**config.mk**
```make
export PLATFORM = asap7
export DESIGN_NAME = wb_button_debounce_flat
export DESIGN_NICKNAME = d
export VERILOG_FILES = /design/src/rtl/wb_button_debounce_pkg.sv /design/src/rtl/wb_button_debounce_if.sv /design/src/rtl/wb_button_debounce_bit.sv /design/src/rtl/wb_button_debounce.sv /design/src/flat_wrapper.sv
export SDC_FILE = /design/constraint.sdc
export NUM_CORES = 1
export LEC_CHECK = 0
export BUFFER_PORTS_ARGS = -buffer_cell BUFx2_ASAP7_75t_R
export CAP_MARGIN = 40
export CELL_PAD_IN_SITES_DETAIL_PLACEMENT = 0
export CELL_PAD_IN_SITES_GLOBAL_PLACEMENT = 1
export CORE_MARGIN = 2.5
export CORE_UTILIZATION = 38
export CORNER = TC
export DETAILED_ROUTE_END_ITERATION = 10
export HOLD_SLACK_MARGIN = 10.0
export PLACE_DENSITY = 0.78
export SYNTH_ARGS = -nofsm -noshare
export SYNTH_HDL_FRONTEND = slang
export SYNTH_SLANG_ARGS = --single-unit
```
**constraint.sdc**
```tcl
# times in ps, capacitances in fF
create_clock -name clk -period 370 [get_ports clk]
set_input_delay 92.5 -clock clk [delete_from_list [all_inputs] [get_ports clk]]
set_output_delay 92.5 -clock clk [all_outputs]
set_load 1 [all_outputs]
```
**src/rtl/wb_button_debounce_pkg.sv**
```systemverilog
// ---------------------------------------------------------------------------
// wb_button_debounce_pkg
// Shared constants for the button debounce Wishbone slave: register offsets
// within the block's window, button count, event bit layout, a register
// select enum used by the address decoder, and a helper that packs
// press/release flags into the event/mask bit layout.
// No ports (package).
// ---------------------------------------------------------------------------
package wb_button_debounce_pkg;

  localparam int NUM_BUTTONS = 3;

  // Event/mask layout: presses in the low nibble, releases in the next one.
  localparam int PRESS_LSB   = 0;
  localparam int RELEASE_LSB = 4;

  // Byte offsets of the registers from the block's base address.
  localparam logic [31:0] STATUS_OFS = 32'd0;
  localparam logic [31:0] EVENT_OFS  = 32'd4;
  localparam logic [31:0] MASK_OFS   = 32'd8;
  localparam logic [31:0] COUNT_OFS  = 32'd12;

  // Bits of the event and mask registers that actually exist.
  localparam logic [31:0] EVENT_BITS = 32'h0000_0077;

  typedef enum logic [2:0] {
    REG_NONE,
    REG_STATUS,
    REG_EVENT,
    REG_MASK,
    REG_COUNT
  } regSel_t;

  function automatic logic [31:0] packEvents(input logic [NUM_BUTTONS-1:0] press,
                                             input logic [NUM_BUTTONS-1:0] rel);
    logic [31:0] word;
    word = '0;
    word[PRESS_LSB +: NUM_BUTTONS]   = press;
    word[RELEASE_LSB +: NUM_BUTTONS] = rel;
    return word;
  endfunction

endpackage

```
**src/rtl/wb_button_debounce_if.sv**
```systemverilog
// ---------------------------------------------------------------------------
// wb_button_debounce_if
// Classic single-cycle Wishbone bundle between a bus master and the button
// debounce slave. Signal names are given from the slave's point of view.
//   i_wb_cyc, i_wb_stb, i_wb_we : cycle, strobe, write enable
//   i_wb_addr, i_wb_data        : byte address, write data
//   o_wb_ack, o_wb_stall        : transfer complete, stall (always 0)
//   o_wb_data                   : read data
// ---------------------------------------------------------------------------
interface wb_button_debounce_if;

  logic        i_wb_cyc;
  logic        i_wb_stb;
  logic        i_wb_we;
  logic [31:0] i_wb_addr;
  logic [31:0] i_wb_data;
  logic        o_wb_ack;
  logic        o_wb_stall;
  logic [31:0] o_wb_data;

  modport master (
    output i_wb_cyc, i_wb_stb, i_wb_we, i_wb_addr, i_wb_data,
    input  o_wb_ack, o_wb_stall, o_wb_data
  );

  modport slave (
    input  i_wb_cyc, i_wb_stb, i_wb_we, i_wb_addr, i_wb_data,
    output o_wb_ack, o_wb_stall, o_wb_data
  );

endinterface

```
**src/rtl/wb_button_debounce_bit.sv**
```systemverilog
// ---------------------------------------------------------------------------
// button_debounce_bit
// Two-flop synchroniser followed by a stability counter for one button pin.
// The clean level only follows the synchronised pin once it has disagreed
// with the clean level for DEBOUNCE_CYCLES consecutive clocks.
//   clk, reset : system clock, synchronous active-high reset
//   i_raw      : asynchronous button pin
//   o_clean    : debounced level
//   o_toggle   : high in the cycle whose clock edge flips o_clean
// ---------------------------------------------------------------------------
module button_debounce_bit #(
  parameter int               CNT_W           = 16,
  parameter logic [CNT_W-1:0] DEBOUNCE_CYCLES = 16'd50000
) (
  input  logic clk,
  input  logic reset,
  input  logic i_raw,
  output logic o_clean,
  output logic o_toggle
);

  localparam logic [CNT_W-1:0] LAST_COUNT = DEBOUNCE_CYCLES - CNT_W'(1);

  logic             r_sync1;
  logic             r_sync2;
  logic             r_clean;
  logic [CNT_W-1:0] r_cnt;
  logic             w_differ;

  assign w_differ = r_sync2 ^ r_clean;
  // Exposed combinationally so the parent can set event flags on the same
  // edge that the clean level changes.
  assign o_toggle = w_differ && (r_cnt == LAST_COUNT);
  assign o_clean  = r_clean;

  // Bring the pin into the clock domain, then count how long it has
  // disagreed with the accepted level. Any agreement restarts the count,
  // so a glitch shorter than the window can never reach the clean output.
  always_ff @(posedge clk) begin
    if (reset) begin
      r_sync1 <= 1'b0;
      r_sync2 <= 1'b0;
      r_clean <= 1'b0;
      r_cnt   <= '0;
    end else begin
      r_sync1 <= i_raw;
      r_sync2 <= r_sync1;
      if (!w_differ) begin
        r_cnt <= '0;
      end else if (r_cnt == LAST_COUNT) begin
        r_clean <= r_sync2;
        r_cnt   <= '0;
      end else begin
        r_cnt <= r_cnt + CNT_W'(1);
      end
    end
  end

endmodule

```
**src/rtl/wb_button_debounce.sv**
```systemverilog
// ---------------------------------------------------------------------------
// wb_button_debounce
// Wishbone slave that debounces three button pins, feeds the clean levels
// to the LED peripheral, latches press/release events (write-1-to-clear)
// and raises a maskable level interrupt.
// Registers: STATUS (+0, RO levels), EVENT (+4, R/W1C), MASK (+8, RW) and,
// when BUTTON_PRESS_COUNT_EN is defined, COUNT (+12, saturating press
// counters, any write zeroes them).
//   clk, reset    : system clock, synchronous active-high reset
//   wb            : Wishbone slave bundle (wb_button_debounce_if.slave)
//   buttons_raw   : asynchronous button pins
//   buttons_clean : debounced levels
//   irq           : level interrupt, |(events & mask), registered
// ---------------------------------------------------------------------------
module wb_button_debounce
  import wb_button_debounce_pkg::*;
#(
  parameter logic [31:0]      BASE_ADDRESS    = 32'h0300_0100,
  parameter logic [31:0]      STATUS_ADDRESS  = BASE_ADDRESS + STATUS_OFS,
  parameter logic [31:0]      EVENT_ADDRESS   = BASE_ADDRESS + EVENT_OFS,
  parameter logic [31:0]      MASK_ADDRESS    = BASE_ADDRESS + MASK_OFS,
  parameter int               CNT_W           = 16,
  parameter logic [CNT_W-1:0] DEBOUNCE_CYCLES = 16'd50000
) (
  input  logic                   clk,
  input  logic                   reset,
  wb_button_debounce_if.slave    wb,
  input  logic [NUM_BUTTONS-1:0] buttons_raw,
  output logic [NUM_BUTTONS-1:0] buttons_clean,
  output logic                   irq
);

  logic [NUM_BUTTONS-1:0] w_clean;
  logic [NUM_BUTTONS-1:0] w_toggle;
  logic [NUM_BUTTONS-1:0] w_press;
  logic [NUM_BUTTONS-1:0] w_rel;
  logic                   w_accept;
  logic                   w_wrEvent;
  logic                   w_wrMask;
  regSel_t                w_sel;
  logic [31:0]            w_rdMux;
  logic [31:0]            w_clearBits;
  logic [31:0]            w_countWord;

  logic [31:0]            r_events;
  logic [31:0]            r_mask;
  logic                   r_irq;
  logic                   r_ack;
  logic [31:0]            r_rdata;

  for (genvar i = 0; i < NUM_BUTTONS; i++) begin : g_bit
    button_debounce_bit #(
      .CNT_W          (CNT_W),
      .DEBOUNCE_CYCLES(DEBOUNCE_CYCLES)
    ) u_bit (
      .clk     (clk),
      .reset   (reset),
      .i_raw   (buttons_raw[i]),
      .o_clean (w_clean[i]),
      .o_toggle(w_toggle[i])
    );
  end

  assign w_press = w_toggle & ~w_clean;
  assign w_rel   = w_toggle & w_clean;

  assign buttons_clean = w_clean;
  assign irq           = r_irq;
  assign wb.o_wb_ack   = r_ack;
  assign wb.o_wb_stall = 1'b0;
  assign wb.o_wb_data  = r_rdata;

  assign w_accept    = wb.i_wb_cyc && wb.i_wb_stb;
  assign w_wrEvent   = w_accept && wb.i_wb_we && (w_sel == REG_EVENT);
  assign w_wrMask    = w_accept && wb.i_wb_we && (w_sel == REG_MASK);
  assign w_clearBits = w_wrEvent ? (wb.i_wb_data & EVENT_BITS) : '0;

  // Full-address decode; anything not matched is unmapped and never acked.
  always_comb begin
    w_sel = REG_NONE;
    if (wb.i_wb_addr == STATUS_ADDRESS) begin
      w_sel = REG_STATUS;
    end else if (wb.i_wb_addr == EVENT_ADDRESS) begin
      w_sel = REG_EVENT;
    end else if (wb.i_wb_addr == MASK_ADDRESS) begin
      w_sel = REG_MASK;
`ifdef BUTTON_PRESS_COUNT_EN
    end else if (wb.i_wb_addr == BASE_ADDRESS + COUNT_OFS) begin
      w_sel = REG_COUNT;
`endif
    end
  end

  // Read mux sees the registers before this cycle's updates, so an EVENT
  // read returns the flags as they stood before any clear it accompanies.
  always_comb begin
    w_rdMux = '0;
    case (w_sel)
      REG_STATUS: w_rdMux = {{(32-NUM_BUTTONS){1'b0}}, w_clean};
      REG_EVENT:  w_rdMux = r_events;
      REG_MASK:   w_rdMux = r_mask;
      REG_COUNT:  w_rdMux = w_countWord;
      default:    w_rdMux = '0;
    endcase
  end

  // Events, mask, interrupt and bus response. New flags are OR'd in after
  // the clear so a coincident set always survives. irq looks at the
  // registered flags, so it trails every event/mask change by one cycle.
  always_ff @(posedge clk) begin
    if (reset) begin
      r_events <= '0;
      r_mask   <= '0;
      r_irq    <= 1'b0;
      r_ack    <= 1'b0;
      r_rdata  <= '0;
    end else begin
      r_events <= (r_events & ~w_clearBits) | packEvents(w_press, w_rel);
      if (w_wrMask) begin
        r_mask <= wb.i_wb_data & EVENT_BITS;
      end
      r_irq <= |(r_events & r_mask);
      r_ack <= w_accept && (w_sel != REG_NONE);
      if (w_accept && !wb.i_wb_we) begin
        r_rdata <= w_rdMux;
      end
    end
  end

`ifdef BUTTON_PRESS_COUNT_EN
  logic [7:0] r_pressCnt [NUM_BUTTONS];
  logic       w_wrCount;

  assign w_wrCount = w_accept && wb.i_wb_we && (w_sel == REG_COUNT);

  // A clearing write that lands on a press leaves that press counted,
  // hence 1 rather than 0. Counters stick at 8'hFF.
  always_ff @(posedge clk) begin
    for (int i = 0; i < NUM_BUTTONS; i++) begin
      if (reset) begin
        r_pressCnt[i] <= '0;
      end else if (w_wrCount) begin
        r_pressCnt[i] <= {7'b0, w_press[i]};
      end else if (w_press[i] && (r_pressCnt[i] != 8'hFF)) begin
        r_pressCnt[i] <= r_pressCnt[i] + 8'd1;
      end
    end
  end

  // Pack the counters one byte per button, button 0 in the low byte.
  always_comb begin
    w_countWord = '0;
    for (int i = 0; i < NUM_BUTTONS; i++) begin
      w_countWord[8*i +: 8] = r_pressCnt[i];
    end
  end
`else
  assign w_countWord = '0;
`endif

endmodule

```
**src/flat_wrapper.sv**
```systemverilog
// flat-port wrapper written by rule: the top's interface ports become plain ports
module wb_button_debounce_flat import wb_button_debounce_pkg::*;
#(
  parameter logic [31:0]      BASE_ADDRESS    = 32'h0300_0100,
  parameter logic [31:0]      STATUS_ADDRESS  = BASE_ADDRESS + STATUS_OFS,
  parameter logic [31:0]      EVENT_ADDRESS   = BASE_ADDRESS + EVENT_OFS,
  parameter logic [31:0]      MASK_ADDRESS    = BASE_ADDRESS + MASK_OFS,
  parameter int               CNT_W           = 16,
  parameter logic [CNT_W-1:0] DEBOUNCE_CYCLES = 16'd50000
)
  (clk, reset, buttons_raw, buttons_clean, irq, wb_i_wb_cyc, wb_i_wb_stb, wb_i_wb_we, wb_i_wb_addr, wb_i_wb_data, wb_o_wb_ack, wb_o_wb_stall, wb_o_wb_data);
  wb_button_debounce_if wb_i ();
  input  logic clk;
  input  logic reset;
  input  logic [NUM_BUTTONS-1:0] buttons_raw;
  output logic [NUM_BUTTONS-1:0] buttons_clean;
  output logic irq;
  input wire logic [$bits(wb_i.i_wb_cyc)-1:0] wb_i_wb_cyc;
  input wire logic [$bits(wb_i.i_wb_stb)-1:0] wb_i_wb_stb;
  input wire logic [$bits(wb_i.i_wb_we)-1:0] wb_i_wb_we;
  input wire logic [$bits(wb_i.i_wb_addr)-1:0] wb_i_wb_addr;
  input wire logic [$bits(wb_i.i_wb_data)-1:0] wb_i_wb_data;
  output wire logic [$bits(wb_i.o_wb_ack)-1:0] wb_o_wb_ack;
  output wire logic [$bits(wb_i.o_wb_stall)-1:0] wb_o_wb_stall;
  output wire logic [$bits(wb_i.o_wb_data)-1:0] wb_o_wb_data;
  assign wb_i.i_wb_cyc = wb_i_wb_cyc;
  assign wb_i.i_wb_stb = wb_i_wb_stb;
  assign wb_i.i_wb_we = wb_i_wb_we;
  assign wb_i.i_wb_addr = wb_i_wb_addr;
  assign wb_i.i_wb_data = wb_i_wb_data;
  assign wb_o_wb_ack = wb_i.o_wb_ack;
  assign wb_o_wb_stall = wb_i.o_wb_stall;
  assign wb_o_wb_data = wb_i.o_wb_data;
  wb_button_debounce #(.BASE_ADDRESS(BASE_ADDRESS), .STATUS_ADDRESS(STATUS_ADDRESS), .EVENT_ADDRESS(EVENT_ADDRESS), .MASK_ADDRESS(MASK_ADDRESS), .CNT_W(CNT_W), .DEBOUNCE_CYCLES(DEBOUNCE_CYCLES)) u_core (.clk(clk), .reset(reset), .wb(wb_i), .buttons_raw(buttons_raw), .buttons_clean(buttons_clean), .irq(irq));
endmodule
```
==> results.md, run 1 <==
* Syn Inst Count at 413
* Seq/Total Area, Yosys at 41.5%
* Final setup viols at 0
* Mean number of vias per cell at 6.55
* Cell Count, Final, Fillers Out at 559
* Port Buffers at 56
* Post_cts resized at 0
* Share of power burned in the clock network at 43.1%
* Ant. Diodes at 0
* Max-Cap Viols at 0
* YS warnings at 1
* Final Util at 44.6%
* Initial Util at 39.2%
* DRT iter0 DRCs at 114
* Share of cells above drive strength 1 at 31.7%
* Unrepaired setup endpoints after global routing: false
* Post-CTS setup buffer count at 0
* Critical Path Sink Type: flop
* Number of synthesized register bits at 77
* Yosys top cell by area: DFFHQNx1
* Sw Pwr at 99.2 µW
* Final nets at 540
* Slew Limit Fails at 0
* Clock transition at path regs at 24 ps
* Worst-Skew Late Latency at 64 ps
* Fmax at 3.14 GHz
* Hold Crit Class: flop to flop
* Routed via count at 3660
* Logic gate share of total power at 5.3%
* Slew headroom at 72.5%
* Syn avg cell area at 0.131 µm²
* Final Hold Vio Count at 0
* Slew @ Worst Pin at 87.9 ps
* Routability congestion estimate at 0.536
* Synth area leaders: DFFHQNx1 (42%), AND3x1 (6.8%), NAND2x1 (5.7%)
* Crit-path max cell delay at 77 ps
* Cells along the critical path: OR4x1 -> OR5x1 -> OR3x1 -> XOR2x2 -> AND2x2
* Sequential Power Share at 51.6%
* Most frequent cells in the layout: DFFHQNx1 (77), BUFx2 (58), AND3x1 (42)
* Kind of start point of the critical path: flop
* Post-Layout Inst Area at 61.5 µm²
* Min cycle time layout at 318 ps
* Layout area overhead at 13.6%
* Root Driver: BUFx4
* Critical-path maximum fanout at 8
* Outcome: finished clean
* CP required at 425 ps
* Row Count at 43
* # DRC at 0
* I/O pins at 110
* Post-CTS Hold Buffers at 0
* Worst Skew at 4.34 ps
* Leakage power at 0.0534 µW
* Antenna-violating nets left at 0
* H-tree lvl count at 3
* Worst reg2reg setup slack at 52 ps
* First-pass iteration count of the detailed router at 4
* P per Cell Area at 7830 nW/µm²
* Netlist cell types at 30
* Largest net degree at the start of global routing at 19
* Synthesized area at 54.1 µm²
* Clock Sinks at 77
* Type of the worst setup path: flop to flop
* Int Pwr at 382 µW
* Die Span X at 16.9 µm
* Vias in the first global route at 3409
* Placed Cells at 543
* GR Overflow Total at 0
* Crit-path slowest cell: OR5x1
* Most common cell after layout, fill and taps aside: DFFHQNx1
* Routed len/inst at 1.90 µm
* Worst VDD drop at 2.87 mV
* Global-route wire length before repair at 1650 µm
* Max Buffers Root-to-Sink at 2
* Worst Path Arrival at 373 ps
* Die area at 287 µm²
* Post-DP Area at 59.1 µm²
* # fillers at 712
* Tot GR Track Use at 4.44%
* Final wirelength at 1060 µm
* CTS tree: built
* Die height at 16.9 µm
* TNS Setup at 0 ps
* TritonCTS buffer count at 9
* Post-DP HPWL at 845 µm
* Core area at 138 µm²
* Share of the synthesized area in the top cell type at 41.5%
* Switching Fraction at 20.6%
* Period utilization at 86.0%
[final timing paths]
| path | to | cells after the start | startpoint |
|---|---|---|---|
| worst min-delay path | u_core.g_bit[0].u_bit.r_sync2 | 1 | u_core.g_bit[0].u_bit.r_sync1 |
| worst max register to register | u_core.g_bit[0].u_bit.r_cnt[10] | 5 | u_core.g_bit[0].u_bit.r_cnt[0] |
| worst max-delay path | u_core.g_bit[0].u_bit.r_cnt[10] | 5 | u_core.g_bit[0].u_bit.r_cnt[0] |
| worst min register to register | u_core.g_bit[0].u_bit.r_sync2 | 1 | u_core.g_bit[0].u_bit.r_sync1 |
[power by group through the flow]
stage	Sequential, µW	Combinational (µW)	Clock, µW
6_report	248	25.4	207
5_1_grt	249	27.3	218
4_1_cts	248	25.3	210
3_5_place_dp	259	25.2	0
3_3_place_gp	259	25.0	0
2_1_floorplan	259	18.3	0
[cells in the mapped netlist]
cell      count
AND3x1       42
OR5x1         9
AOI221x1      1
AND2x2       18
AND5x1        2
OA31x2        3
NOR2x1        6
AO21x1        6
OA21x2        6
OR3x1        28
AOI211x1      2
XNOR2x2       3
OA33x2        5
AND4x1        4
OR2x2        16
OA211x2       8
AO31x2        2
TIELOx1       1
NOR3x1        3
XOR2x2       13
OAI21x1      11
AO22x1        1
OAI22x1       2
INVx1        36
OR4x1        23
DFFHQNx1     77
AOI21x1       8
BUFx2        41
BUFx6f        1
NAND2x1      35
[stage by stage]
step | setup slack [ps] | total power [µW] | hold WS, ps
detailed placement | 5.20 | 284 | 49.2
global route | 43.6 | 493 | 43.1
floorplan | 10.6 | 277 | 48.9
finish | 51.7 | 481 | 44.0
CTS | 53.0 | 484 | 44.5
global placement | 5.24 | 284 | 48.8
[cells by family after synthesis]
| group | synth area share (%) |
|---|---|
| AOI/OAI and AO/OA | 13.2 |
| other | 0.0809 |
| xor gates and xnor gates | 4.74 |
| DFF | 41.5 |
| buffers and inverters | 8.71 |
| and+or+nand+nor | 31.8 |
[worst max-delay path: cells and delay by family (launching register included)]
| family | cells | cell delay (ps) |
|---|---|---|
| xor+xnor | 1 | 37 |
| simple gates | 4 | 200 |
| flops | 1 | 70 |
[sequential cells by signal, indices dropped and copies added (netlist names)]
register	flops
u_core.g_bit.u_bit.r_sync2	3
u_core.g_bit.u_bit.r_cnt	48
u_core.g_bit.u_bit.o_clean	3
u_core.r_mask	6
u_core.r_events	6
u_core.irq	1
u_core.wb.o_wb_data	6
u_core.wb.o_wb_ack	1
u_core.g_bit.u_bit.r_sync1	3
[layer usage]
layer	GRT usage, %	wire (µm)	vias up
M1	-	-	1496
M6	0	0	0
M2	9.14	391	1863
M4	2.21	100	89
M7	0	0	-
M5	2.64	103	0
M3	7.97	465	212
[area by class of cell]
| class | instances | area [µm²] | share of cell area, % |
|---|---|---|---|
| inverters | 36 | 1.57 | 2.56 |
| repair buffers | 60 | 4.49 | 7.31 |
| tie cells | 27 | 1.18 | 1.92 |
| multi-input cells | 257 | 26.9 | 43.7 |
| clock buffers | 16 | 2.38 | 3.87 |
| well taps | 86 | 2.51 | 4.08 |
| flip-flops and latches | 77 | 22.5 | 36.5 |
Power figures use the tool's default switching activity.
==> run 2, diff against run 1 <==
Settings changed: ABC_AREA from default to 1, CORE_ASPECT_RATIO from default to 2, CORE_UTILIZATION 38 to 39, PLACE_DENSITY 0.78 to 0.79.
==> results.md, run 2 <==
* Outcome: finished clean
* Routed via count at 3969
* Slew @ Worst Pin at 116 ps
* Most frequent cells in the layout: DFFHQNx1 (77), INVx1 (74), NOR2x1 (58)
* Synth cell count leaders: DFFHQNx1 (77), INVx1 (74), NOR2x1 (58), NAND2x1 (54), AND3x1 (39)
* Tot GR Track Use at 4.53%
* Netlist cell types at 31
* Layout area overhead at 12.7%
* Hold Path End: u_core.g_bit[2].u_bit.r_sync1
* Syn Inst Count at 524
* Number of synthesized register bits at 77
* M4 wire length at 105 µm
* TNS Setup at 0 ps
* I/O pins at 110
* Worst hold stages at 2
* Cell mode on critical path: NOR2x2
* YS warnings at 1
* WL M3 at 595 µm
* Crit-path max cell delay at 69 ps
* Synth area leaders: DFFHQNx1 (35%), NOR2x1 (8.0%), NAND2x1 (7.4%)
* Type of the worst setup path: flop to flop
* CTS tree: built
* Ant. Diodes at 0
* Post-CTS Hold Buffers at 0
* Die area at 324 µm²
* Final wirelength at 1200 µm
* Post-DP Area at 69.8 µm²
* Worst Path Arrival at 325 ps
* GR Overflow Total at 0
* Vias in the first global route at 4017
* Antenna-violating nets left at 0
* Biggest register: u_core.g_bit.u_bit.r_cnt
* Final Hold Vio Count at 0
* Post-synth top flop: DFFHQNx1
* Routability congestion estimate at 0.518
* Cells along the critical path: NOR2x2 -> NAND2x2 -> NOR2x2 -> AND2x4 -> AOI21x1 -> BUFx6f -> AND3x1
* Port Buffers at 56
* Kind of start point of the critical path: flop
* DR top layer: M5
* WL M2 at 458 µm
* First-pass iteration count of the detailed router at 3
* Die Span X at 14.0 µm
* Post-Layout Inst Area at 71.7 µm²
* Worst-Skew Late Latency at 63 ps
* Global-route wire length before repair at 1880 µm
* Period utilization at 74.1%
* Post-DP HPWL at 1020 µm
* Leakage power at 0.0573 µW
* Critical Path Sink Type: flop
* TritonCTS buffer count at 9
* Worst VDD drop at 1.97 mV
* Unrepaired setup endpoints after global routing: false
* Min cycle time layout at 274 ps
* Hold Crit Class: input pin to flop
* P per Cell Area at 6280 nW/µm²
* DRT iter0 DRCs at 24
* Slew Limit Fails at 0
* Slew headroom at 63.8%
* Fmax at 3.65 GHz
* Clock transition at path regs at 22 ps
* Clock Sinks at 77
* Final setup viols at 0
* Final nets at 651
* Count leader, synth: DFFHQNx1
* Share of the synthesized area in the top cell type at 35.3%
* Max reg flops at 48
* Critical-path maximum fanout at 9
* Worst hold start: buttons_raw[2]
* # fillers at 842
* Synthesized area at 63.6 µm²
* Post-CTS setup buffer count at 0
* Largest net degree at the start of global routing at 25
* Root Driver: BUFx4
* Worst reg2reg setup slack at 96 ps
* CP delay by family, top: simple AND/OR/NAND/NOR gates
* Initial Util at 39.8%
* Core area at 160 µm²
* Area of the multi-input gates at 34.3 µm²
* Seq/Total Area, Yosys at 35.3%
* Row Count at 66
* H-tree lvl count at 3
* R2R cell count at 7
* Yosys top cell by area: DFFHQNx1
* Async SR Flop Fraction at 0%
* CP required at 421 ps
* Worst Skew at 4.09 ps
* Most common cell after layout, fill and taps aside: DFFHQNx1
* Routed len/inst at 1.67 µm
* Mean number of vias per cell at 5.55
* Area occupied by registers at 22.5 µm²
* Crit-path slowest cell: DFFHQNx1
* Max Buffers Root-to-Sink at 2
* Post_cts resized at 0
* Share of cells above drive strength 1 at 22.8%
* Max-Cap Viols at 0
* Syn avg cell area at 0.121 µm²
* FF-to-FF End: u_core.g_bit[2].u_bit.r_cnt[12]
* # DRC at 0
* Worst reg2reg startpoint: u_core.g_bit[2].u_bit.r_cnt[0]
* Crit path buf inv count at 1
* Die height at 23.1 µm
==> run 2: changes by cell type after synthesis, moves of 9 or more <==
cell,change
OR4x1,-21
INVx1,+38
NAND2x1,+19
OR5x1,-9
NAND3x1,+19
OR2x2,-12
XOR2x2,-12
AOI21x1,+28
OR3x1,-18
OAI21x1,+12
NOR2x1,+52
==> run 2: layout make-up <==
| class | instances | area share [%] |
|---|---|---|
| clock buffer | 13 | 2.38 |
| clock inverter | 2 | 0.203 |
| inverter | 82 | 5.17 |
| multi-input combinational | 324 | 47.9 |
| sequential | 77 | 31.3 |
| tap | 132 | 5.37 |
| tie | 27 | 1.65 |
| timing repair buffer | 58 | 6.02 |
==> run 2: stage by stage <==
| step | utilization [%] | total power [µW] | hold slack [ps] | instances | worst slack [ps] |
|---|---|---|---|---|---|
| CTS | 44.9 | 454 | 44.6 | 715 | 94.7 |
| global placement | 43.6 | 290 | 50.0 | 699 | 54.6 |
| finish | 44.9 | 450 | 47.4 | 715 | 95.9 |
| global route | 44.9 | 463 | 42.4 | 715 | 82.7 |
| detailed placement | 43.7 | 290 | 50.1 | 700 | 54.9 |
| floorplan | - | 282 | 48.9 | 550 | 96.9 |
==> run 2: cell families after synthesis <==
| group | share of synthesized area [%] |
|---|---|
| other | 0.0687 |
| flip-flops | 35.3 |
| buffers and inverters | 10.7 |
| AND/OR/NAND/NOR | 38.1 |
| AO/OA/AOI/OAI | 14.6 |
| XOR/XNOR | 1.26 |
==> run 2: metal layers <==
metal  GRT usage (%)  up-vias
M1                 -     1724
M2              8.48     2087
M3              9.62      131
M4              2.29       27
M6                 0        0
M5              1.56        0
M7                 0        -
==> run 2: power by group <==
| group | switching [µW] | internal (µW) | total, µW |
|---|---|---|---|
| Combinational | 18.7 | 12.8 | 31.5 |
| Sequential | 1.33 | 247 | 248 |
| Clock | 82.9 | 87.4 | 170 |
| Total | 103 | 347 | 450 |
==> run 2: how the worst max path moves through the flow <==
stage                                         from                         endpoint  slack, ps  cells past startpoint
global route        u_core.g_bit[1].u_bit.r_cnt[0]  u_core.g_bit[1].u_bit.r_cnt[15]         83                      6
finish              u_core.g_bit[2].u_bit.r_cnt[0]  u_core.g_bit[2].u_bit.r_cnt[12]         96                      7
CTS                 u_core.g_bit[2].u_bit.r_cnt[0]  u_core.g_bit[2].u_bit.r_cnt[12]         95                      7
detailed placement                wb_i_wb_addr[30]               u_core.r_events[4]         55                      9
global placement                  wb_i_wb_addr[30]               u_core.r_events[4]         55                      9
floorplan                         wb_i_wb_addr[30]               u_core.r_events[0]         97                      8
